## src/rtl/mem_port_arbiter.sv

```systemverilog
`default_nettype none
// ============================================================================
// Module   : mem_port_arbiter
// Brief    : Shares one synchronous memory port between instruction fetch and
//            the LSU; a tag pipeline routes read responses to their owner.
// Revision : 1.0
// ============================================================================
module mem_port_arbiter #(
    parameter int ADDR_WIDTH   = 32,
    parameter int DATA_WIDTH   = 32,
    parameter int MEM_LATENCY  = 1,
    parameter int STARVE_LIMIT = 4
) (
    input  logic                    clk,
    input  logic                    rst,
    input  logic                    if_req,
    input  logic [ADDR_WIDTH-1:0]   if_addr,
    input  logic                    if_flush,
    output logic                    if_gnt,
    output logic                    if_rvalid,
    output logic [DATA_WIDTH-1:0]   if_rdata,
    input  logic                    d_req,
    input  logic                    d_we,
    input  logic [ADDR_WIDTH-1:0]   d_addr,
    input  logic [DATA_WIDTH-1:0]   d_wdata,
    input  logic [DATA_WIDTH/8-1:0] d_be,
    output logic                    d_gnt,
    output logic                    d_rvalid,
    output logic [DATA_WIDTH-1:0]   d_rdata,
    output logic                    mem_en,
    output logic                    mem_we,
    output logic [ADDR_WIDTH-1:0]   mem_addr,
    output logic [DATA_WIDTH-1:0]   mem_wdata,
    output logic [DATA_WIDTH/8-1:0] mem_be,
    input  logic [DATA_WIDTH-1:0]   mem_rdata,
    output logic                    busy
);

    localparam logic [3:0] c_STARVE_MAX = 4'(STARVE_LIMIT);

    logic [3:0]             r_starve;
    logic                   r_iss_rd;
    logic                   r_iss_fetch;
    logic [MEM_LATENCY-1:0] r_tag_vld;
    logic [MEM_LATENCY-1:0] r_tag_fetch;
    logic                   w_fetch_win;
    logic                   w_data_win;
    logic                   w_issue_rd;

    // Data normally wins; a starved fetch or a lone fetch takes the port.
    assign w_fetch_win = rst && if_req && (!d_req || (r_starve == c_STARVE_MAX));
    assign w_data_win  = rst && d_req && !w_fetch_win;
    assign if_gnt      = w_fetch_win;
    assign d_gnt       = w_data_win;
    assign w_issue_rd  = (w_fetch_win && !if_flush) || (w_data_win && !d_we);

    always_ff @(posedge clk) begin
        if (!rst) begin
            r_starve <= '0;
        end else if (if_req && !w_fetch_win) begin
            if (r_starve != c_STARVE_MAX) begin
                r_starve <= r_starve + 4'd1;
            end
        end else begin
            r_starve <= '0;
        end
    end

    always_ff @(posedge clk) begin
        if (!rst) begin
            mem_en      <= 1'b0;
            mem_we      <= 1'b0;
            mem_addr    <= '0;
            mem_wdata   <= '0;
            mem_be      <= '0;
            r_iss_rd    <= 1'b0;
            r_iss_fetch <= 1'b0;
        end else begin
            mem_en      <= w_fetch_win || w_data_win;
            r_iss_rd    <= w_issue_rd;
            r_iss_fetch <= w_fetch_win;
            if (w_fetch_win) begin
                mem_we    <= 1'b0;
                mem_addr  <= if_addr;
                mem_wdata <= '0;
                mem_be    <= '1;
            end else if (w_data_win) begin
                mem_we    <= d_we;
                mem_addr  <= d_addr;
                mem_wdata <= d_wdata;
                mem_be    <= d_be;
            end
        end
    end

    // The issue register is the entry point; stage MEM_LATENCY-1 lines up with mem_rdata.
    always_ff @(posedge clk) begin
        if (!rst) begin
            r_tag_vld   <= '0;
            r_tag_fetch <= '0;
        end else begin
            r_tag_vld[0]   <= r_iss_rd && !(if_flush && r_iss_fetch);
            r_tag_fetch[0] <= r_iss_fetch;
            for (int i = 1; i < MEM_LATENCY; i++) begin
                r_tag_vld[i]   <= r_tag_vld[i-1] && !(if_flush && r_tag_fetch[i-1]);
                r_tag_fetch[i] <= r_tag_fetch[i-1];
            end
        end
    end

    assign if_rvalid = r_tag_vld[MEM_LATENCY-1] && r_tag_fetch[MEM_LATENCY-1] && !if_flush;
    assign d_rvalid  = r_tag_vld[MEM_LATENCY-1] && !r_tag_fetch[MEM_LATENCY-1];
    assign if_rdata  = mem_rdata;
    assign d_rdata   = mem_rdata;
    assign busy      = mem_en || (|r_tag_vld);

endmodule
`default_nettype wire

```

## config.mk

```make
export PLATFORM = ihp-sg13g2
export DESIGN_NAME = mem_port_arbiter
export DESIGN_NICKNAME = d
export VERILOG_FILES = /design/src/rtl/mem_port_arbiter.sv
export SDC_FILE = /design/constraint.sdc
export NUM_CORES = 1
export LEC_CHECK = 0
export BUFFER_PORTS_ARGS = -buffer_cell sg13g2_buf_2
export CORE_MARGIN = 22
export CORE_UTILIZATION = 35
export CTS_CLUSTER_DIAMETER = 50
export CTS_CLUSTER_SIZE = 6
export DETAILED_ROUTE_END_ITERATION = 6
export HOLD_SLACK_MARGIN = 0.15
export PLACE_DENSITY_LB_ADDON = 0.25
export SYNTH_ARGS = -nofsm -noshare
export SYNTH_HDL_FRONTEND = slang
export SYNTH_SLANG_ARGS = --single-unit
```

## constraint.sdc

```tcl
create_clock -name clk -period 2.76 [get_ports clk]
set_input_delay 0.276 -clock clk [delete_from_list [all_inputs] [get_ports clk]]
set_output_delay 0.276 -clock clk [all_outputs]
set_load 0.05 [all_outputs]
```

# Word-level counts from Yosys, hierarchy flattened
# Cells that the tools add are included.
[totals]
reg_bits = 78
elab_cells = 43
out_inout_bits = 139
[classes]
n_reduce_logical = 25
eq_ne = 2
n_mux = 4
n_bitwise = 1
addsub = 1
[ops]
columns = ["cell", "count"]
rows = [
  ["2-to-1 mux 32 bit", 2],
  ["logical AND 1 bit", 12],
  ["2-to-1 mux 4 bit", 2],
  ["zero test 1 bit", 6],
  ["adder 4 x 1 -> 4 bit, second input constant", 1],
  ["equality test 4 x 3 -> 1 bit, second input constant", 1],
  ["logical OR 1 bit", 4],
  ["!= test 4 x 3 -> 1 bit, second input constant", 1],
  ["AND reduction 2 bit", 1],
  ["nonzero test 2 bit", 1],
  ["OR reduction 2 bit", 1],
  ["inverter 1 bit", 1],
]

# Depth between registers and ports, before layout
# Gate-level depths: netlist of run 1.
[depth]
ltp_word = 7
mapped_depth = 7

# Worst setup path after synthesis of run 1
# Ideal clock, no wire load.
[synth_path]
path_kind = "input-to-output"
startpoint = "in d_req"
endpoint = "out d_gnt"
path_slack_ps = 1444
arrival_ps = 1040
required_ps = 2484
cell_stages = 7
cell_sequence = "buf_16 inv_16 a21oi_2 o21ai_1 buf_2 buf_8 nor2_1"
[synth_via]
elab_chain_len = 5
[synth_rtl]
columns = ["item", "line", "source"]
rows = [
  ["start: declaration", "22", "input logic d_req,"],
  ["zero test 1 bit", "51", "assign w_fetch_win = rst && if_req && (!d_req || (r_starve == c_STARVE_MAX));"],
  ["logical OR 1 bit", "51", ""],
  ["logical AND 1 bit", "51", ""],
  ["zero test 1 bit", "52", "assign w_data_win = rst && d_req && !w_fetch_win;"],
  ["logical AND 1 bit (*)", "52", ""],
  ["end: declaration", "27", "output logic d_gnt,"],
]
# Mark *: on every way between the ends. The rest lies on a longest branch, timed or not.

# Worst setup path after layout of run 1
[layout_path]
startpoint = "in d_req"
endpoint = "reg mem_wdata[10]"
[layout_via]
elab_chain_len = 5
[layout_rtl]
columns = ["item", "line", "source"]
rows = [
  ["zero test 1 bit", "51", ""],
  ["logical OR 1 bit", "51", ""],
  ["logical AND 1 bit", "51", ""],
  ["zero test 1 bit", "52", ""],
  ["logical AND 1 bit", "52", ""],
  ["end signal: assignment", "90", "mem_wdata <= d_wdata;"],
  ["end: declaration", "33", "output logic [DATA_WIDTH-1:0] mem_wdata,"],
]
# Parallel ways exist; a longest one is shown, timed or not.
# A chain may end at the register's enable or synchronous reset.

==> impl_metrics.py, run 1 <==
metrics = {
    "status": {
        "status": "finished with violations",
        "violations": "fanout limit",
    },
    "power": {
        "p_leak_nw": 749,
        "ir_drop_uv": 3070,
        "power_density_mw_per_mm2": 319,
    },
    "clock_tree": {
        "cts_buffer_depth": 2,
        "cts-buffers-inserted": 17,
        "cts_tree": "done",
        "clkSinkCount": 78,
        "cts_resized": 0,
        "ctsHoldBuffers": 4,
        "cts_root_buffer": "buf_8",
        "postCtsSetupBuffers": 0,
        "path_clk_slew_ns": 0.03,
        "insertion_delay_ns": 0.29,
        "h-tree-depth": 4,
    },
    "critical_path": {
        "r2r-end": "mem_addr[9]$_SDFFE_PN0P_",
        "cp_data_required_time_ns": 2.92,
        "arrival_ns": 1.77,
        "cp_max_fo": 8,
        "r2r_slack_ns": 1.23,
        "reg2regPathDepth": 7,
        "cp_slowest_cell": "buf_1",
        "timing.rr.start": "r_starve[2]$_SDFFE_PN0P_",
        "slowest_delay_ns": 0.18,
        "setup.worst_path.start_class": "primary input",
        "crit_top_cell": "buf_1",
        "crit_type": "in2reg",
        "cp-end-kind": "flop",
        "crit_chain": "buf_2 -> buf_2 -> buf_1 -> buf_1 -> buf_1 -> buf_1 -> buf_1 -> buf_1 -> and2_1 -> a21oi_1 -> nor2_1",
    },
    "routing": {
        "ant_nets": 0,
        "num_vias": 3815,
        "drc": 0,
        "via_per_inst": 5.10,
        "dr.pass1.iters": 4,
        "drt-total-wl_mm": 18.6,
        "first_iter_violations": 148,
        "post_drt_wl_per_cell_um": 24.8,
    },
    "yosys": {
        "synth_ff_type": "dfrbpq_1",
        "synth_top_area_cell": "dfrbpq_1",
        "synthTopCellsByArea": "dfrbpq_1 (50%), a21oi_1 (8.4%), buf_1 (7.7%)",
        "yosysMostFrequentCell": "buf_1",
        "synth-seq-cells": 78,
        "syn_inst": 520,
        "synthDistinctLibCells": 26,
        "seq_area_frac_synth": 0.498,
        "ys_warn_count": 1,
        "syn_area_mm2": 0.00767,
        "synth_top_area_frac": 0.498,
        "netlist_top_cells_count": "buf_1 (81), dfrbpq_1 (78), nor2_1 (72), a21oi_1 (71), inv_1 (68)",
        "syn_area_per_cell_um2": 14.8,
    },
    "timing": {
        "fmax_mhz": 624,
        "rsz0062_at_grt": "no",
        "fin_crit_ns": 1.60,
        "finalSetupViolCount": 0,
        "hold_viol_final": 0,
        "drv_slew": 0,
        "worst_slack_ns": 1.16,
        "slew_headroom": 0.916,
        "max_slew.worst_pin.slew_ns": 0.210,
        "finalClockSkew_ns": 0.00349,
        "period_share": 0.580,
        "drv_fanout": 1,
        "tns_ns": 0,
    },
    "global_routing": {
        "grt-ovfl-total": 0,
        "grt_max_degree": 17,
        "grt_usage": 0.0672,
        "grt_pass1_wl_mm": 27.8,
        "grt_pass1_vias": 4131,
        "antenna_found_initial": 0,
    },
    "place": {
        "gp_congestion": 0.576,
        "dp_hpwl_mm": 15.6,
        "portBuffers": 180,
        "post-place-ws_ns": 0.874,
    },
    "die": {
        "n_tap_cell": 0,
        "initial_core_util": 0.361,
        "die_h_um": 192,
        "dieWidth_um": 192,
        "pin_count": 277,
        "core_mm2": 0.0212,
        "rows": 38,
        "die_area_mm2": 0.0369,
    },
    "layout": {
        "layout-drive-gt1-share": 0.273,
        "fillers": 1304,
        "final_util": 0.478,
        "fin_nets": 886,
        "num_antenna_cells": 0,
        "syn_to_final_growth_pct": 32.2,
    },
    "job": {
        "cap_violations": 0,
    },
    "worst_hold_path": {
        "hold_path.class": "in2reg",
        "holdPathStages": 3,
        "min_to": "mem_addr[11]$_SDFFE_PN0P_",
        "hold_start": "if_addr[11]",
    },
}
[final cells by class]
| cell class | count | area (um2) | share of cell area |
|---|---|---|---|
| Clock inverter | 2 | 10.9 | 0.00107 |
| Sequential cell | 78 | 3820 | 0.377 |
| Tie cell | 78 | 566 | 0.0558 |
| Multi-Input combinational cell | 273 | 2550 | 0.251 |
| Timing Repair Buffer | 231 | 2040 | 0.201 |
| Clock buffer | 17 | 749 | 0.0739 |
| Inverter | 69 | 405 | 0.0399 |
[power by group]
| group | internal, W | switching [W] |
|---|---|---|
| registers | 0.00160 | 0.0000229 |
| clock network | 0.000868 | 0.000369 |
| logic | 0.000129 | 0.000245 |
| total | 0.00260 | 0.000637 |
[kinds of logic (layout without fill, tap and decap cells)]
| logic type | Yosys count | in the layout | synth area share |
|---|---|---|---|
| AO/OA/AOI/OAI | 142 | 142 | 0.191 |
| XOR/XNOR | 3 | 3 | 0.00568 |
| buffers and inverters | 168 | 319 | 0.169 |
| flip-flops | 78 | 78 | 0.498 |
| other | 1 | 78 | 0.000946 |
| AND/OR/NAND/NOR | 128 | 128 | 0.135 |
[placed cells by master (no fill, tap or decap), types with 16 or more instances in the layout]
cell,n
buf_2,181
dfrbpq_1,78
tiehi,78
nor2_1,72
a21oi_1,71
inv_1,70
buf_1,46
o21ai_1,38
and2_1,33
a221oi_1,32
buf_16,16
[how the worst max path moves through the flow]
stage	to	from	cells after the start
floorplan	d_gnt	d_req	7
global placement	mem_wdata[17]$_SDFFE_PP0P_	d_req	11
detailed placement	mem_wdata[17]$_SDFFE_PP0P_	d_req	11
CTS	mem_wdata[17]$_SDFFE_PP0P_	d_req	11
global route	mem_wdata[17]$_SDFFE_PP0P_	d_req	11
finish	mem_wdata[10]$_SDFFE_PP0P_	d_req	11
[state kept, by name (all words and copies together), names as in the netlist]
register     cells
mem_addr        32
mem_be           4
mem_en           1
mem_wdata       32
mem_we           1
r_iss_fetch      1
r_iss_rd         1
r_starve         4
r_tag_fetch      1
r_tag_vld        1
[through the flow]
stage               hold slack, ns  cell area [um2]  instances  total power [W]
floorplan                    0.244             8230        597          0.00197
global placement             0.250             9320        725          0.00200
detailed placement           0.256             9320        725          0.00201
CTS                          0.150            10100        748          0.00327
global route                 0.152            10100        748          0.00335
finish                       0.167            10100        748          0.00324
[critical path, delay by kind of cell]
kind / cells / cell delay, ns
buffers and inverters: 8 / 1.27
AND/OR/NAND/NOR: 2 / 0.18
AO/OA/AOI/OAI: 1 / 0.04
[per-layer routing]
metal	up-vias	wire, um	global-route usage	part of all wire
Metal1	2072	-	-	-
Metal2	1684	8960	0.152	0.48
Metal3	59	9360	0.119	0.50
Metal4	0	244	0.00171	0.013
Metal5	-	0	0	0
Power figures use the tool's default switching activity.
==> run 2, diff against run 1 <==
clock period = 1.5 ns   (was 2.76 ns; I/O delays follow)
==> run 2 against run 1 <==
Total power rose by 90%. Setup slack worse by 1.1 ns. Clock skew is 0.0046 ns higher. Flip-flop and latch count did not move. Via count grew 13%. Clock power grew 85%. Global-route usage increased by 0.68 points. Critical path depth decreased by 4. Largest cell class unchanged. The run still ends with fanout limit unresolved. Cell area increased by 17%. Die area unchanged. Combinational power increased by 130%.
==> impl_metrics.py, run 2 (synthesized netlist as in run 1, its figures left out) <==
metrics = {
    "timing": {
        "hold_viol_final": 0,
        "tns_ns": 0,
        "fmax_mhz": 715,
        "drv_slew": 0,
        "period_share": 0.932,
        "max_slew.worst_pin.slew_ns": 0.185,
        "slew_headroom": 0.926,
        "hold_slack_ns": 0.259,
        "finalSetupViolCount": 0,
        "fin_crit_ns": 1.40,
        "drv_fanout": 1,
        "finalClockSkew_ns": 0.00809,
    },
    "worst_hold_path": {
        "hold_path.class": "reg2reg",
    },
    "layout": {
        "layout-drive-gt1-share": 0.240,
        "num_antenna_cells": 0,
        "fin_nets": 1000,
        "mostFrequentLayoutCell": "buf_2",
        "top_regs": "mem_addr: 32 flops, mem_wdata: 32 flops",
        "layout_common_cells": "buf_2 (183), dlygate4sd3_1 (106), dfrbpq_1 (78), tiehi (78), nor2_1 (72)",
        "syn_to_final_growth_pct": 55.2,
        "fin_area_mm2": 0.0119,
    },
    "clock_tree": {
        "path_clk_slew_ns": 0.03,
        "insertion_delay_ns": 0.29,
        "clkSinkCount": 78,
        "h-tree-depth": 4,
        "cts_root_buffer": "buf_8",
        "cts-buffers-inserted": 17,
        "cts_buffer_depth": 2,
        "cts_tree": "done",
    },
    "routing": {
        "drc": 0,
        "num_vias": 4317,
        "dr.pass1.iters": 4,
        "ant_nets": 0,
        "via_per_inst": 5.01,
        "post_drt_wl_per_cell_um": 24.0,
        "drt-total-wl_mm": 20.7,
        "first_iter_violations": 216,
    },
    "place": {
        "gp_congestion": 0.577,
        "portBuffers": 180,
        "placed_area_mm2": 0.00936,
        "dp_hpwl_mm": 15.4,
    },
    "power": {
        "finalPower_w": 0.00614,
        "ir_drop_uv": 6560,
        "p_leak_nw": 684,
        "power_density_mw_per_mm2": 516,
    },
    "global_routing": {
        "grt_usage": 0.0740,
        "grt_pass1_vias": 4448,
        "grt_pass1_wl_mm": 30.7,
        "antenna_found_initial": 0,
        "grt_max_degree": 17,
        "grt-ovfl-total": 0,
    },
    "critical_path": {
        "cp.depth": 7,
        "cp_slowest_cell": "dlygate4sd3_1",
        "cp-end-kind": "flop",
        "reg2regPathDepth": 6,
        "arrival_ns": 1.56,
        "crit_chain": "dlygate4sd3_1 -> buf_2 -> buf_1 -> buf_1 -> o21ai_1 -> a221oi_1 -> dlygate4sd3_1",
        "timing.rr.start": "r_starve[2]$_SDFFE_PN0P_",
        "cp_num_buf_inv": 5,
        "cp_top_family": "buffers and inverters",
        "crit_type": "in2reg",
        "r2r-end": "mem_addr[26]$_SDFFE_PN0P_",
        "r2r_slack_ns": 0.10,
        "slowest_delay_ns": 0.40,
        "cp_max_fo": 7,
        "crit_end": "mem_addr[28]$_SDFFE_PN0P_",
        "cp_data_required_time_ns": 1.67,
        "startpoint": "if_req",
        "setup.worst_path.start_class": "primary input",
    },
    "die": {
        "pin_count": 277,
        "die_h_um": 192,
        "dieWidth_um": 192,
        "n_tap_cell": 0,
        "rows": 38,
        "die_area_mm2": 0.0369,
        "initial_core_util": 0.361,
        "core_mm2": 0.0212,
    },
    "status": {
        "violations": "fanout limit",
        "status": "finished with violations",
    },
    "job": {
        "cap_violations": 0,
    },
}
==> run 2: cell count changes in the layout (fill, tap and decap cells not counted), sizes merged <==
cell	before	now
dlygate4sd3	4	106
buf	244	256
==> run 2: through the flow <==
stage | utilization | cells | worst slack (ns)
after detailed placement | 0.441 | 731 | 0.134
after floorplan | - | 597 | 0.388
after global placement | 0.441 | 731 | 0.173
after CTS | 0.558 | 856 | 0.0377
final | 0.561 | 862 | 0.102
after global routing | 0.561 | 862 | -0.00197
==> run 2: timing repair <==
item / 4_1_cts / 5_1_grt
pin swaps: 0 / 1
setup endpoints to repair: 1 / 3
setup buffers: 0 / 6
hold buffers: 106 / 0
hold endpoints to repair: 73 / 0
resized for setup: 1 / 3
==> run 2: power by group <==
part / switching (W) / internal, W / total (W)
combinational: 0.000482 / 0.000385 / 0.000866
clock: 0.000688 / 0.00160 / 0.00229
sequential: 0.0000424 / 0.00295 / 0.00299
==> run 2: routing by layer <==
| metal | vias up | global-route usage | routed length (um) |
|---|---|---|---|
| Metal1 | 2296 | - | - |
| Metal2 | 1952 | 0.178 | 10700 |
| Metal3 | 69 | 0.123 | 9700 |
| Metal4 | 0 | 0.00171 | 205 |
| Metal5 | - | 0 | 0 |
==> run 2: worst min-delay path by stage <==
| stage | startpoint | end | slack [ns] | depth (start not counted) |
|---|---|---|---|---|
| floorplan | if_flush | r_tag_vld$_SDFF_PN0_ | 0.22 | 1 |
| global placement | r_iss_rd$_SDFF_PN0_ | r_tag_vld$_SDFF_PN0_ | 0.25 | 2 |
| detailed placement | r_iss_rd$_SDFF_PN0_ | r_tag_vld$_SDFF_PN0_ | 0.25 | 2 |
| CTS | d_req | r_iss_fetch$_SDFF_PN0_ | 0.22 | 4 |
| global route | r_iss_rd$_SDFF_PN0_ | r_tag_vld$_SDFF_PN0_ | 0.27 | 2 |
| finish | r_iss_rd$_SDFF_PN0_ | r_tag_vld$_SDFF_PN0_ | 0.26 | 2 |
==> run 2: final cells by class <==
class	count	area, um2
Tie cell	78	566
Sequential cell	78	3820
Timing Repair Buffer	345	3800
Clock buffer	17	749
Multi-Input combinational cell	273	2550
Clock inverter	2	10.9
Inverter	69	405
Fill cell	1154	9330
==> run 2: tightest hold or removal path: cells and delay by family, from the launching register on <==
kind / cells / cell delay [ns]
AOI/OAI and AO/OA: 1 / 0.03
DFF: 1 / 0.16
and+or+nand+nor: 1 / 0.04
==> run 3, diff against run 2 <==
ABC_AREA = 1   (was not set)
==> run 3 against run 2 <==
The run still ends with fanout limit unresolved. Global-route usage is 0.39 points higher. Synthesized cell count is 5.4% higher. Register-to-register slack hardly changed. Total power is 0.57% higher. Combinational power is 3.6% higher. Largest power group unchanged. Sequential share of layout area is 0.14 points higher. Highest routed layer unchanged. Non-clock buffer count is 13 lower. Clock skew is 0.0054 ns higher. Flip-flop and latch count stayed put.
==> impl_metrics.py, run 3 <==
metrics = {
    "layout": {
        "fin_nets": 1020,
        "mostFrequentLayoutCell": "buf_2",
        "layout_common_cells": "buf_2 (185), nand2_1 (130), dlygate4sd3_1 (105)",
        "syn_to_final_growth_pct": 56.2,
        "num_antenna_cells": 0,
        "layout-drive-gt1-share": 0.240,
        "top_regs": "mem_addr: 32 flops, mem_wdata: 32 flops",
        "fin_area_mm2": 0.0119,
        "fillers": 1184,
    },
    "clock_tree": {
        "h-tree-depth": 4,
        "cts-buffers-inserted": 17,
        "cts_tree": "done",
        "clkSinkCount": 78,
        "insertion_delay_ns": 0.30,
        "cts_root_buffer": "buf_8",
        "cts_buffer_depth": 2,
        "path_clk_slew_ns": 0.03,
    },
    "power": {
        "power_density_mw_per_mm2": 521,
        "p_sw_w": 0.00121,
        "ir_drop_uv": 12400,
        "combinationalPowerShare": 0.145,
        "p_seq_frac": 0.487,
        "internal-power_w": 0.00497,
        "clock_power_share": 0.368,
        "switching_share": 0.196,
        "p_leak_nw": 668,
    },
    "timing": {
        "finalSetupViolCount": 0,
        "rsz0062_at_grt": "no",
        "fin_crit_ns": 1.44,
        "max_slew.worst_pin.slew_ns": 0.313,
        "fmax_mhz": 696,
        "period_share": 0.958,
        "finalClockSkew_ns": 0.0135,
        "hold_viol_final": 0,
        "slew_headroom": 0.875,
        "tns_ns": 0,
        "drv_slew": 0,
        "drv_fanout": 1,
    },
    "yosys": {
        "syn_area_mm2": 0.00759,
        "synth_top_area_frac": 0.503,
        "synthTopCellsByArea": "dfrbpq_1 (50%), nand2_1 (12%), buf_1 (7.8%)",
        "syn_area_per_cell_um2": 13.8,
        "syn_inst": 548,
        "ys_warn_count": 1,
        "yosysMostFrequentCell": "nand2_1",
        "synthDistinctLibCells": 20,
        "synth_ff_type": "dfrbpq_1",
        "seq_area_frac_synth": 0.503,
        "netlist_top_cells_count": "nand2_1 (130), buf_1 (82), dfrbpq_1 (78), nor2b_1 (65), a21oi_1 (63)",
        "synth_top_area_cell": "dfrbpq_1",
        "synth-seq-cells": 78,
    },
    "critical_path": {
        "timing.rr.start": "r_starve[0]$_SDFFE_PN0P_",
        "cp.depth": 11,
        "cp-end-kind": "flop",
        "cp_num_buf_inv": 6,
        "cp_slowest_cell": "dlygate4sd3_1",
        "slowest_delay_ns": 0.37,
        "crit_type": "in2reg",
        "arrival_ns": 1.62,
        "crit_chain": "dlygate4sd3_1 -> buf_2 -> nand2_1 -> inv_2 -> buf_1 -> buf_2 -> nand3_1 -> nand2_1 -> dlygate4sd3_1 -> nor2b_1 -> nor2b_1",
        "cp_data_required_time_ns": 1.68,
        "setup.worst_path.start_class": "primary input",
        "cp_max_fo": 7,
        "reg2regPathDepth": 10,
        "startpoint": "if_req",
        "cp_top_family": "buffers and inverters",
    },
    "die": {
        "core_mm2": 0.0211,
        "dieWidth_um": 191,
        "initial_core_util": 0.360,
        "rows": 38,
        "die_h_um": 191,
        "n_tap_cell": 0,
        "die_area_mm2": 0.0366,
        "pin_count": 277,
    },
    "global_routing": {
        "grt-ovfl-total": 0,
        "grt_pass1_vias": 4526,
        "grt_usage": 0.0779,
        "grt_pass1_wl_mm": 31.9,
        "antenna_found_initial": 0,
        "grt_max_degree": 17,
    },
    "status": {
        "status": "finished with violations",
        "violations": "fanout limit",
    },
    "routing": {
        "wirelength_metal2_mm": 11.2,
        "dr.pass1.iters": 4,
        "num_vias": 4312,
        "drc": 0,
        "drt-total-wl_mm": 21.2,
        "ant_nets": 0,
        "wl_metal3_mm": 9.18,
        "wl_metal4_um": 806,
        "post_drt_wl_per_cell_um": 24.0,
        "first_iter_violations": 201,
        "via_per_inst": 4.89,
    },
    "place": {
        "placed_area_mm2": 0.00936,
        "gp_congestion": 0.586,
        "portBuffers": 180,
        "dp_hpwl_mm": 16.1,
    },
    "job": {
        "cap_violations": 0,
    },
    "worst_hold_path": {
        "holdPathStages": 3,
        "hold_path.class": "in2reg",
        "hold_start": "rst",
    },
}
## run 3: cell count changes after synthesis, moves of 7 or more
cell      delta
nor2_1      -55
and2_1      -33
a221oi_1    -32
nor3_1       +7
nand3_1     +30
a21oi_1      -8
o21ai_1     -31
nand2_1    +126
nor2b_1     +63
inv_1       -30
## run 3: metrics by stage
step | instances | power [W] | util | setup WS [ns] | hold WS [ns]
detailed placement | 756 | 0.00375 | 0.444 | 0.222 | 0.274
finish | 882 | 0.00618 | 0.562 | 0.0623 | 0.146
global route | 882 | 0.00639 | 0.562 | 0.000251 | 0.155
global placement | 756 | 0.00374 | 0.444 | 0.296 | 0.268
floorplan | 625 | 0.00365 | - | 0.384 | 0.221
CTS | 879 | 0.00621 | 0.560 | 0.0403 | 0.151
## run 3: worst register-to-register path: stages, from the launching register on
cell           delay [ns]
dfrbpq_1             0.19
nor2_2               0.09
nand2_2              0.09
nand2_2              0.05
nand2_2              0.11
buf_1                0.16
nand2_1              0.06
nand2_1              0.05
dlygate4sd3_1        0.39
nor2b_1              0.06
nor2b_1              0.04
## run 3: cell type report
class | instances | area [um2] | area share
clock buffer | 17 | 749 | 0.0632
multi-input combinational | 333 | 2770 | 0.234
tie | 78 | 566 | 0.0478
clock inverter | 2 | 10.9 | 0.000918
timing repair buffer | 332 | 3700 | 0.312
sequential | 78 | 3820 | 0.322
inverter | 42 | 236 | 0.0199
## run 3: path summary, 6_finish.rpt
path	slack, ns	to
setup / recovery	0.06	mem_addr[2]$_SDFFE_PN0P_
hold / removal	0.15	mem_wdata[17]$_SDFFE_PP0P_
hold reg to reg	0.29	r_starve[0]$_SDFFE_PN0P_
setup reg to reg	0.11	mem_addr[15]$_SDFFE_PN0P_
## run 3: cells by family after synthesis
group	after synthesis	share of synthesized area
other cells	1	0.000956
flops	78	0.503
compound gates	70	0.0837
xor+xnor	1	0.00191
simple gates	262	0.280
buf+inv	136	0.130
## run 3: routing by layer
layer,global-route usage,part of all wire
Metal4,0.00602,0.038
Metal2,0.192,0.53
Metal5,0,0
Metal3,0.122,0.43
## run 3: timing repair
| item | CTS | global route |
|---|---|---|
| resized for setup | 0 | 1 |
| hold buffers | 104 | 1 |
| endpoints found under the hold margin | 76 | 1 |
| setup buffers | 0 | 2 |
| setup endpoints to repair | 0 | 8 |
## run 3: power groups by stage
stage,registers (W),logic [W],clock network (W)
final,0.00301,0.000897,0.00228
after floorplan,0.00322,0.000438,0
after detailed placement,0.00303,0.000718,0
after CTS,0.00301,0.000890,0.00232
after global placement,0.00303,0.000712,0
after global routing,0.00301,0.000966,0.00241
